<file path="src/rtl/memory_pkg.sv">
// ============================================================================
// Module      : memory_pkg
// Description : Shared types and constants for the 48-bit ledger memory
//               responder (state encodings, slot geometry, merge helper).
// Revision    : 1.0 - initial release
// ============================================================================
`default_nettype none

package memory_pkg;

  localparam int SLOT_WIDTH = 16;
  localparam int NUM_SLOTS  = 3;
  localparam int WORD_WIDTH = 48;

  localparam logic ACCESS_FULL   = 1'b0;
  localparam logic ACCESS_MASKED = 1'b1;

  typedef enum logic [1:0] {
    IDLE       = 2'b00,
    WRITE_WAIT = 2'b01,
    READ_WAIT  = 2'b10
  } state_t;

  // Replace only the slots whose mask bit is set; other slots keep old_word.
  function automatic logic [WORD_WIDTH-1:0] merge_slots(
    input logic [WORD_WIDTH-1:0] old_word,
    input logic [WORD_WIDTH-1:0] new_word,
    input logic [NUM_SLOTS-1:0]  mask
  );
    logic [WORD_WIDTH-1:0] result;
    result = old_word;
    for (int i = 0; i < NUM_SLOTS; i++) begin
      if (mask[i]) begin
        result[i*SLOT_WIDTH +: SLOT_WIDTH] = new_word[i*SLOT_WIDTH +: SLOT_WIDTH];
      end
    end
    return result;
  endfunction

endpackage

`default_nettype wire

</file>
<file path="src/rtl/memory_responder_rise_detect.sv">
// ============================================================================
// Module      : rise_detect
// Description : Rising-edge detector; remembers the previous level in a
//               register and flags a low-to-high transition.
// Revision    : 1.0 - initial release
// ============================================================================
`default_nettype none

module rise_detect (
  input  logic clock,
  input  logic resetn,
  input  logic level,
  output logic rise
);

  logic r_prev;

  always_ff @(posedge clock) begin
    if (!resetn) begin
      r_prev <= 1'b0;
    end else begin
      r_prev <= level;
    end
  end

  assign rise = level & ~r_prev;

endmodule

`default_nettype wire

</file>
<file path="src/rtl/memory_responder.sv">
// ============================================================================
// Module      : memory_responder
// Description : Memory-side responder holding a 48-bit word as three 16-bit
//               slots; fixed-latency writes (full/masked) and reads.
// Revision    : 1.0 - initial release
// ============================================================================
`default_nettype none

module memory_responder
  import memory_pkg::*;
#(
  parameter int                    LATENCY    = 4,
  parameter logic [WORD_WIDTH-1:0] INIT_VALUE = '0
) (
  input  logic                  clock,
  input  logic                  resetn,
  input  logic                  write_enable,
  input  logic                  access_type,
  input  logic [NUM_SLOTS-1:0]  slot_mask,
  input  logic [WORD_WIDTH-1:0] data_in,
  input  logic                  read_req,
  output logic [WORD_WIDTH-1:0] data_out,
  output logic                  data_valid,
  output logic                  write_ack,
  output logic                  busy
);

  localparam logic [2:0] c_LAST = 3'(LATENCY - 1);

  state_t                r_state;
  logic [2:0]            r_counter;
  logic                  r_pending_read;
  logic [WORD_WIDTH-1:0] r_mem;
  logic [WORD_WIDTH-1:0] r_data_out;
  logic                  r_data_valid;
  logic                  r_write_ack;

  logic w_write_rise;
  logic w_read_rise;
  logic w_done;

  rise_detect u_write_rise (
    .clock  (clock),
    .resetn (resetn),
    .level  (write_enable),
    .rise   (w_write_rise)
  );

  rise_detect u_read_rise (
    .clock  (clock),
    .resetn (resetn),
    .level  (read_req),
    .rise   (w_read_rise)
  );

  assign w_done = (r_counter == c_LAST);

  always_ff @(posedge clock) begin
    if (!resetn) begin
      r_state        <= IDLE;
      r_counter      <= 3'd0;
      r_pending_read <= 1'b0;
      r_mem          <= INIT_VALUE;
      r_data_out     <= '0;
      r_data_valid   <= 1'b0;
      r_write_ack    <= 1'b0;
    end else begin
      r_data_valid <= 1'b0;
      r_write_ack  <= 1'b0;
      case (r_state)
        IDLE: begin
          r_counter <= 3'd0;
          if (w_write_rise) begin
            r_state        <= WRITE_WAIT;
            r_pending_read <= w_read_rise;
          end else if (w_read_rise) begin
            r_state <= READ_WAIT;
          end
        end

        WRITE_WAIT: begin
          if (w_done) begin
            r_counter <= 3'd0;
            // Operands are taken at commit time; a dropped level aborts.
            if (write_enable) begin
              r_mem       <= (access_type == ACCESS_FULL) ? data_in
                                                          : merge_slots(r_mem, data_in, slot_mask);
              r_write_ack <= 1'b1;
            end
            if (r_pending_read || w_read_rise) begin
              r_state        <= READ_WAIT;
              r_pending_read <= 1'b0;
            end else begin
              r_state <= IDLE;
            end
          end else begin
            r_counter <= r_counter + 3'd1;
            if (w_read_rise) begin
              r_pending_read <= 1'b1;
            end
          end
        end

        READ_WAIT: begin
          if (w_done) begin
            r_counter    <= 3'd0;
            r_data_out   <= r_mem;
            r_data_valid <= 1'b1;
            // A read queued during this read is served back-to-back.
            if (r_pending_read || w_read_rise) begin
              r_state        <= READ_WAIT;
              r_pending_read <= 1'b0;
            end else begin
              r_state <= IDLE;
            end
          end else begin
            r_counter <= r_counter + 3'd1;
            if (w_read_rise) begin
              r_pending_read <= 1'b1;
            end
          end
        end

        default: begin
          r_state        <= IDLE;
          r_counter      <= 3'd0;
          r_pending_read <= 1'b0;
        end
      endcase
    end
  end

  assign data_out   = r_data_out;
  assign data_valid = r_data_valid;
  assign write_ack  = r_write_ack;
  assign busy       = (r_state != IDLE);

endmodule

`default_nettype wire

</file>
<file path="config.mk">
export PLATFORM = asap7
export DESIGN_NAME = memory_responder
export DESIGN_NICKNAME = d
export VERILOG_FILES = /design/src/rtl/memory_pkg.sv /design/src/rtl/memory_responder_rise_detect.sv /design/src/rtl/memory_responder.sv
export SDC_FILE = /design/constraint.sdc
export NUM_CORES = 1
export LEC_CHECK = 0
export BUFFER_PORTS_ARGS = -buffer_cell BUFx2_ASAP7_75t_R
export CORE_MARGIN = 1.2
export CORE_UTILIZATION = 45
export CORNER = TC
export DETAILED_ROUTE_END_ITERATION = 8
export PLACE_DENSITY = 0.77
export SLEW_MARGIN = 25
export SYNTH_ARGS = -nofsm -noshare
export SYNTH_HDL_FRONTEND = slang
export SYNTH_HIERARCHICAL = 1
export SYNTH_MINIMUM_KEEP_SIZE = 0
export SYNTH_SLANG_ARGS = --single-unit
</file>
<file path="constraint.sdc">
# times in ps, capacitances in fF
create_clock -name clock -period 583 [get_ports clock]
set_input_delay 29.15 -clock clock [delete_from_list [all_inputs] [get_ports clock]]
set_output_delay 29.15 -clock clock [all_outputs]
set_load 10 [all_outputs]
</file>
==> impl_metrics.py, run 1 <==
metrics = {
    "run_status": {
        "outcome": "completed",
    },
    "global_routing": {
        "grt_max_degree": 97,
        "grt_first_pass_wirelength_mm": 1.85,
        "grt_pass1_vias": 4048,
        "grt_overflow": 0,
        "grtUsageTotal": 0.0720,
    },
    "worst_setup_path": {
        "crit_chain": "INVx1 > OR5x1 > BUFx3 > NOR2x2 > OA211x2",
        "end_kind": "flip-flop",
        "regToRegSetupSlack_ps": 215,
        "worstSetupPathType": "flip-flop to flip-flop",
        "slowest_stage": "OR5x1",
        "worst_setup_path_start_kind": "flip-flop",
        "path_buf_inv": 2,
        "required_ps": 637,
        "slowest_delay_ps": 93,
        "crit_family": "simple AND/OR/NAND/NOR gates",
        "cp.arrival_ps": 422,
        "cp_max_fo": 36,
    },
    "timing": {
        "finalCritPeriodShare": 0.632,
        "skew_ps": 4.61,
        "timing_worst_slew_pin_value_ps": 252,
        "rsz0062_at_grt": "no",
        "finalSetupViolCount": 0,
        "drv_slew": 0,
        "fin_setup_tns_ps": 0,
        "max-slew-margin-rel": 0.214,
        "hold_viol_final": 0,
        "fmax_mhz": 2710,
        "min_period_ps": 368,
    },
    "flow_run": {
        "drv_cap": 0,
    },
    "synth": {
        "yosys.cell_types.count": 26,
        "seq_area_frac_synth": 0.492,
        "synthCells": 478,
        "synth_area_sq_um": 62.8,
        "avgSynthCellArea_sq_um": 0.131,
        "yosysWarnings": 34,
        "synth.ff_latch_count": 106,
        "synthFlopType": "DFFHQNx1",
        "async_flop_share": 0,
        "syn_nets": 534,
    },
    "detailed_routing": {
        "dr_wl_m4_microns": 110,
        "viasPerCell": 6.44,
        "drt-initial-drc-count": 171,
        "drcViolationCount": 0,
        "wl_per_cell_microns": 1.77,
        "num_vias": 4232,
        "drt-total-wl_mm": 1.16,
        "dr_wl_m3_microns": 536,
        "top_layer": "M5",
        "ant_nets": 0,
        "dr.pass1.iters": 6,
        "wl_m2_microns": 440,
    },
    "finish": {
        "postLayoutCoreUtil": 0.527,
        "drive_above_1_share": 0.424,
        "diodes": 0,
        "layout.nets": 622,
        "area_delta_synth_final_pct": 14.6,
    },
    "clocking": {
        "cts_sinks": 106,
        "clock-root-buffer": "BUFx4",
        "insertion_delay_ps": 66,
        "clkTransAtPathRegs_ps": 30,
        "cts_tree": "built",
        "cts_resized": 0,
        "clock_path_buffers": 2,
        "numCtsBuffers": 9,
        "cts_max_level": 3,
    },
    "floorplan": {
        "die_x_microns": 14.2,
        "start_util": 0.460,
        "die-area_sq_um": 202,
        "core_sq_um": 137,
        "fp-row-count": 43,
        "die_height_microns": 14.2,
        "pin_count": 107,
    },
    "place": {
        "port_buffers": 106,
        "gp_congestion": 0.572,
        "hpwl_microns": 826,
    },
    "worst_hold_path": {
        "hold_class": "primary input to flip-flop",
    },
    "pwr": {
        "peakVddDrop_mv": 1.91,
        "power_leakage_nw": 70.5,
        "p_per_area_nw_per_um2": 4950,
    },
}
[cell families (layout without fill, tap and decap cells)]
family,after synthesis,count (layout),synth area share
buf+inv,144,237,0.130
compound gates,103,103,0.191
simple gates,123,123,0.182
flops,106,106,0.492
xor+xnor,2,2,0.00511
[cell usage in the layout (no fill, tap or decap)]
| cell type | count |
|---|---|
| DFFHQNx1 | 106 |
| AOI21x1 | 1 |
| AO221x1 | 1 |
| AO21x1 | 1 |
| INVx1 | 108 |
| OR4x1 | 2 |
| NOR2x1 | 2 |
| OR2x2 | 1 |
| CKINVDCx5p33 | 1 |
| NOR2x2 | 2 |
| BUFx4f | 2 |
| OA21x2 | 1 |
| OR5x1 | 1 |
| BUFx6f | 1 |
| NAND2x1 | 49 |
| BUFx3 | 2 |
| AND2x4 | 4 |
| AND3x1 | 3 |
| INVx3 | 3 |
| OA211x2 | 99 |
| OR2x6 | 1 |
| AND5x1 | 1 |
| BUFx2 | 110 |
| BUFx4 | 9 |
| AND2x6 | 1 |
| XOR2x2 | 2 |
| OR3x1 | 51 |
| INVx5 | 1 |
| AND2x2 | 2 |
| AND4x1 | 3 |
[cells in the mapped netlist (2+ instances only)]
library cell / number / area share
AND2x2: 2 / 0.0028
AND2x4: 4 / 0.0093
AND3x1: 3 / 0.0042
AND4x1: 3 / 0.0049
BUFx2: 20 / 0.023
BUFx3: 8 / 0.011
BUFx6f: 7 / 0.016
DFFHQNx1: 106 / 0.49
INVx1: 108 / 0.075
NAND2x1: 49 / 0.068
NOR2x1: 2 / 0.0028
NOR2x2: 2 / 0.0046
OA211x2: 99 / 0.18
OR3x1: 51 / 0.071
OR4x1: 2 / 0.0032
XOR2x2: 2 / 0.0051
[flip-flops by register name, summed over array words and instances, names as in the netlist]
| signal | flops |
|---|---|
| data_out | 48 |
| r_mem | 48 |
| r_counter | 3 |
| r_state | 2 |
| data_valid | 1 |
| r_pending_read | 1 |
| u_read_rise/r_prev | 1 |
| u_write_rise/r_prev | 1 |
| write_ack | 1 |
[what timing repair did]
item                                   CTS  global route
setup buffers                            0             0
endpoints found under the hold margin    3             0
hold buffers                             4             0
[tightest hold or removal path, delay by kind of cell]
kind          cells  cell delay, ps
buf+inv           2              36
simple gates      1              24
[final timing paths]
kind	from	to	depth (start not counted)
min reg2reg	r_counter[0]	r_counter[0]	1
min	write_enable	write_ack	3
max reg2reg	r_state[1]	r_mem[12]	5
max	r_state[1]	r_mem[12]	5
[power by group]
part           switching, mW  internal [mW]  leakage (nW)
registers            0.00260          0.217          23.2
clock network         0.0719         0.0388          1.85
logic                 0.0143         0.0125          45.4
[per-stage QoR]
stage               worst slack (ps)  instances  total power [mW]  hold slack, ps  instance area (sq um)
floorplan                        314        478             0.247            33.9                   62.8
finish                           215        657             0.357            6.72                   72.0
global placement                 226        637             0.255            55.6                   69.9
detailed placement               219        637             0.255            55.7                   69.9
global route                     202        657             0.366            1.21                   72.0
CTS                              218        657             0.359            2.95                   72.0
[final cells by class]
class,count,area (sq um)
well taps,86,2.51
fillers,728,64.7
flip-flops and latches,106,30.9
clock inverters,5,0.642
clock buffers,11,1.15
multi-input cells,228,23.7
repair buffers,113,8.34
inverters,108,4.72
[per-layer routing]
| layer | vias to the layer above | GRT usage |
|---|---|---|
| M7 | - | 0 |
| M1 | 1743 | - |
| M4 | 84 | 0.0256 |
| M2 | 2163 | 0.154 |
| M5 | 0 | 0.0382 |
| M6 | 0 | 0 |
| M3 | 242 | 0.136 |
No activity file was read; power rests on OpenSTA's default activity.
==> inputs of run 2 (changes only) <==
==> constraint.sdc (replaced) <==
# times in ps, capacitances in fF
create_clock -name clock -period 345 [get_ports clock]
set_input_delay 17.25 -clock clock [delete_from_list [all_inputs] [get_ports clock]]
set_output_delay 17.25 -clock clock [all_outputs]
set_load 10 [all_outputs]
==> run 2 against run 1 <==
  * Flip-flop and latch count stayed put
  * First-iteration DRC count decreased by 5.8%
  * Cell count up 8.1%
  * Wire length grew 3.1%
  * Combinational power grew 110%
  * Utilization rose by 4.0 points
  * Register-to-register slack worse by 190 ps
  * Fmax grew 17%
  * Largest power group unchanged
==> impl_metrics.py, run 2 (synthesis gave the netlist of run 1 again) <==
metrics = {
    "timing": {
        "timing_worst_slew_pin_value_ps": 126,
        "hold_viol_final": 0,
        "finalCritPeriodShare": 0.916,
        "rsz0062_at_grt": "no",
        "max-slew-margin-rel": 0.608,
        "finalSetupViolCount": 0,
        "min_period_ps": 316,
        "fmax_mhz": 3160,
        "drv_slew": 0,
        "skew_ps": 5.20,
        "fin_setup_tns_ps": 0,
        "fin_ws_ps": 29.0,
        "whs_ps": 4.96,
    },
    "detailed_routing": {
        "viasPerCell": 6.26,
        "ant_nets": 0,
        "wl_per_cell_microns": 1.69,
        "dr.pass1.iters": 4,
        "drt-initial-drc-count": 161,
        "drcViolationCount": 0,
        "drt-total-wl_mm": 1.20,
        "num_vias": 4446,
    },
    "floorplan": {
        "start_util": 0.460,
        "pin_count": 107,
        "die_x_microns": 14.2,
        "die_height_microns": 14.2,
        "die-area_sq_um": 202,
        "fp-row-count": 43,
        "core_sq_um": 137,
    },
    "pwr": {
        "p_sw_mw": 0.159,
        "power_frac_seq": 0.515,
        "power_leakage_nw": 77.0,
        "internal_power_mw": 0.558,
        "peakVddDrop_mv": 3.34,
        "clockPowerShare": 0.405,
        "p_sw_frac": 0.222,
        "p_comb_frac": 0.080,
        "p_per_area_nw_per_um2": 9250,
    },
    "global_routing": {
        "grt_pass1_vias": 4350,
        "grtUsageTotal": 0.0737,
        "grt_first_pass_wirelength_mm": 1.93,
        "grt_overflow": 0,
        "grt_max_degree": 53,
    },
    "clocking": {
        "cts_sinks": 106,
        "clkTransAtPathRegs_ps": 32,
        "clock_path_buffers": 2,
        "clock-root-buffer": "BUFx4",
        "cts_tree": "built",
        "cts_resized": 0,
        "insertion_delay_ps": 67,
        "numCtsBuffers": 9,
        "cts_max_level": 3,
    },
    "finish": {
        "nFillCells": 662,
        "diodes": 0,
        "area_delta_synth_final_pct": 23.4,
        "layout.nets": 675,
        "layout.cells.non_filler": 710,
        "final_common_cell": "BUFx2",
        "final_cell_mix": "BUFx2, INVx1, DFFHQNx1",
        "drive_above_1_share": 0.473,
    },
    "worst_setup_path": {
        "worst_setup_path_start_kind": "flip-flop",
        "cp_max_fo": 45,
        "cp.arrival_ps": 370,
        "end_kind": "flip-flop",
        "worstSetupPathType": "flip-flop to flip-flop",
        "required_ps": 399,
    },
    "place": {
        "port_buffers": 106,
        "place_inst": 641,
        "hpwl_microns": 837,
        "gp_congestion": 0.538,
        "dp_slack_ps": 32.4,
    },
    "run_status": {
        "outcome": "completed",
    },
    "worst_hold_path": {
        "hold_class": "primary input to flip-flop",
    },
    "flow_run": {
        "drv_cap": 0,
    },
}
==> run 2: cell types whose count changed in the layout (fill, tap and decap cells not counted), sizes merged <==
cell / change
INV: -4
BUF: +56
CKINVDC: +1
==> run 2: power by group through the flow <==
stage	Combinational [mW]	Clock (mW)	Sequential [mW]
2_1_floorplan	0.0335	0	0.384
5_1_grt	0.0599	0.303	0.369
4_1_cts	0.0570	0.292	0.369
3_3_place_gp	0.0461	0	0.385
6_report	0.0575	0.290	0.369
3_5_place_dp	0.0470	0	0.386
==> run 2: per-stage QoR <==
| step | cell area (sq um) | utilization | power, mW |
|---|---|---|---|
| after global placement | 70.3 | 0.515 | 0.432 |
| after floorplan | 62.8 | - | 0.418 |
| after detailed placement | 70.3 | 0.515 | 0.433 |
| final | 77.5 | 0.567 | 0.717 |
| after global routing | 77.5 | 0.567 | 0.732 |
| after CTS | 77.4 | 0.566 | 0.719 |
==> run 2: final timing paths <==
check	startpoint	end	slack, ps	depth (start not counted)
max	r_counter[0]	r_mem[17]	29	5
min	resetn	r_state[1]	5	2
max reg2reg	r_counter[0]	r_mem[17]	29	5
min reg2reg	r_counter[0]	r_counter[0]	66	1
==> run 2: worst max-delay path, stage by stage, from the launching register on <==
cell and delay, ps:
DFFHQNx1 67, OR2x6 35, OR5x1 56, BUFx6f 39, NOR2x1 58, OA211x2 44
==> run 2: area by class of cell <==
cell class	instances	area (sq um)	share of cell area
clock buffer	14	2.64	0.0340
multi-input combinational	228	23.7	0.306
tap	86	2.51	0.0324
sequential	106	30.9	0.399
clock inverter	2	0.671	0.00865
inverter	108	4.72	0.0609
timing repair buffer	166	12.3	0.159
==> run 2: repair_timing <==
action / 4_1_cts / 5_1_grt
hold buffers: 51 / 2
setup buffers: 0 / 0
endpoints found under the hold margin: 50 / 2
==> run 2: routing by layer <==
layer  vias up  routed length, microns  share of wire  GRT usage
M7           -                       0              0          0
M6           0                       0              0          0
M5           0                      76          0.063     0.0361
M4          77                     104          0.087     0.0248
M3         237                     562           0.47      0.145
M2        2283                     453           0.38      0.156
M1        1849                       -              -          -
==> inputs of run 3 (changes only) <==
==> constraint.sdc (replaced) <==
# times in ps, capacitances in fF
create_clock -name clock -period 408 [get_ports clock]
set_input_delay 20.4 -clock clock [delete_from_list [all_inputs] [get_ports clock]]
set_output_delay 20.4 -clock clock [all_outputs]
set_load 10 [all_outputs]
==> run 3 against run 2 <==
  * Design area fell by 4.5%
  * Cell count fell by 3.9%
  * Combinational power fell by 27%
  * Critical path depth did not move
  * Clock skew fell by 0.88 ps
  * Clock power fell by 40%
  * Via count fell by 1.1%
  * Clock-buffer cell count fell by 1
  * Utilization fell by 2.6 points
  * Global-route usage fell by 0.41 points
  * Non-clock buffer count fell by 26
  * Highest routed layer unchanged
  * Register-to-register slack improved by 44 ps
==> impl_metrics.py, run 3 (synthesis gave the netlist of run 1 again) <==
metrics = {
    "run_status": {
        "outcome": "completed",
    },
    "global_routing": {
        "grt_max_degree": 63,
        "grt_first_pass_wirelength_mm": 1.82,
        "grt_overflow": 0,
        "grt_pass1_vias": 4145,
        "grtUsageTotal": 0.0697,
    },
    "clocking": {
        "insertion_delay_ps": 66,
        "cts_hold_buf": 10,
        "cts_sinks": 106,
        "numCtsBuffers": 9,
        "clock-root-buffer": "BUFx4",
        "postCtsSetupBuffers": 0,
        "cts_max_level": 3,
        "cts_resized": 0,
        "clock_path_buffers": 2,
        "clkTransAtPathRegs_ps": 28,
        "cts_tree": "built",
    },
    "finish": {
        "design_area_sq_um": 74.0,
        "seq_area_sq_um": 30.9,
        "multi_input_area_sq_um": 23.7,
        "diodes": 0,
        "postLayoutCoreUtil": 0.541,
        "final_cell_mix": "BUFx2, INVx1, DFFHQNx1",
        "nFillCells": 690,
        "drive_above_1_share": 0.448,
        "final_common_cell": "BUFx2",
        "layout.nets": 649,
        "area_delta_synth_final_pct": 17.8,
    },
    "detailed_routing": {
        "ant_nets": 0,
        "drt-initial-drc-count": 136,
        "drt-total-wl_mm": 1.14,
        "dr.pass1.iters": 4,
        "wl_per_cell_microns": 1.67,
        "viasPerCell": 6.45,
        "num_vias": 4396,
        "dr_wl_m4_microns": 119,
        "drcViolationCount": 0,
        "dr_wl_m3_microns": 518,
        "wl_m2_microns": 419,
    },
    "floorplan": {
        "die_x_microns": 14.2,
        "start_util": 0.460,
        "die-area_sq_um": 202,
        "pin_count": 107,
        "fp-row-count": 43,
        "core_sq_um": 137,
        "die_height_microns": 14.2,
    },
    "worst_setup_path": {
        "worstSetupPathType": "flip-flop to flip-flop",
        "end_kind": "flip-flop",
        "required_ps": 462,
        "cp.arrival_ps": 388,
        "slowest_delay_ps": 88,
        "crit_chain": "INVx1 > OR5x1 > BUFx3 > NOR2x2 > OA211x2",
        "slowest_stage": "OR5x1",
        "worst_setup_path_start_kind": "flip-flop",
        "crit_family": "simple AND/OR/NAND/NOR gates",
        "cp_max_fo": 16,
        "path_buf_inv": 2,
    },
    "timing": {
        "fmax_mhz": 2990,
        "skew_ps": 4.32,
        "timing_worst_slew_pin_value_ps": 192,
        "finalSetupViolCount": 0,
        "min_period_ps": 335,
        "max-slew-margin-rel": 0.401,
        "rsz0062_at_grt": "no",
        "fin_setup_tns_ps": 0,
        "drv_slew": 0,
        "finalCritPeriodShare": 0.821,
        "whs_ps": 3.38,
        "hold_viol_final": 0,
    },
    "pwr": {
        "clockPowerShare": 0.329,
        "p_per_area_nw_per_um2": 7160,
        "p_sw_mw": 0.118,
        "peakVddDrop_mv": 2.79,
        "power_frac_seq": 0.592,
        "p_comb_frac": 0.079,
        "power_leakage_nw": 73.1,
        "p_sw_frac": 0.224,
        "internal_power_mw": 0.411,
    },
    "place": {
        "port_buffers": 106,
        "placed_cell_area_sq_um": 70.1,
        "hpwl_microns": 823,
        "gp_congestion": 0.552,
    },
    "flow_run": {
        "drv_cap": 0,
    },
    "worst_hold_path": {
        "hold_class": "primary input to flip-flop",
    },
}
[run 3: power by group through the flow]
stage / Clock, mW / Combinational, mW / Sequential (mW)
2_1_floorplan: 0 / 0.0284 / 0.325
6_report: 0.174 / 0.0419 / 0.313
5_1_grt: 0.185 / 0.0439 / 0.314
3_5_place_dp: 0 / 0.0373 / 0.327
4_1_cts: 0.177 / 0.0390 / 0.313
3_3_place_gp: 0 / 0.0369 / 0.327
[run 3: worst min-delay path, stage by stage]
cell     delay (ps)
BUFx2            14
OR3x1            13
OA211x2          22
[run 3: per-stage QoR]
stage                     setup slack [ps]  std cells  power (mW)
final                                 73.1        682       0.529
after global routing                  59.2        682       0.542
after CTS                             76.0        663       0.529
after detailed placement              76.1        639       0.364
after global placement                82.8        639       0.364
after floorplan                        139        478       0.353
[run 3: final cells by class]
class,instances,share of cell area
inverter,108,0.0638
multi-input combinational,228,0.321
timing repair buffer,140,0.140
clock inverter,1,0.000985
sequential,106,0.418
tap,86,0.0339
clock buffer,13,0.0231
[run 3: routing by layer]
| metal | track usage | share of wire | vias up |
|---|---|---|---|
| M1 | - | - | 1795 |
| M7 | 0 | 0 | - |
| M4 | 0.0246 | 0.10 | 77 |
| M6 | 0 | 0 | 0 |
| M3 | 0.133 | 0.46 | 287 |
| M2 | 0.146 | 0.37 | 2237 |
| M5 | 0.0397 | 0.070 | 0 |
[run 3: final timing paths]
kind                                   start            to  cells past startpoint  slack, ps
worst max-delay path              r_state[1]     r_mem[47]                      5         73
worst min register to register  r_counter[0]  r_counter[0]                      1         66
worst min-delay path             data_in[31]     r_mem[31]                      3          3
worst max register to register    r_state[1]     r_mem[47]                      5         73
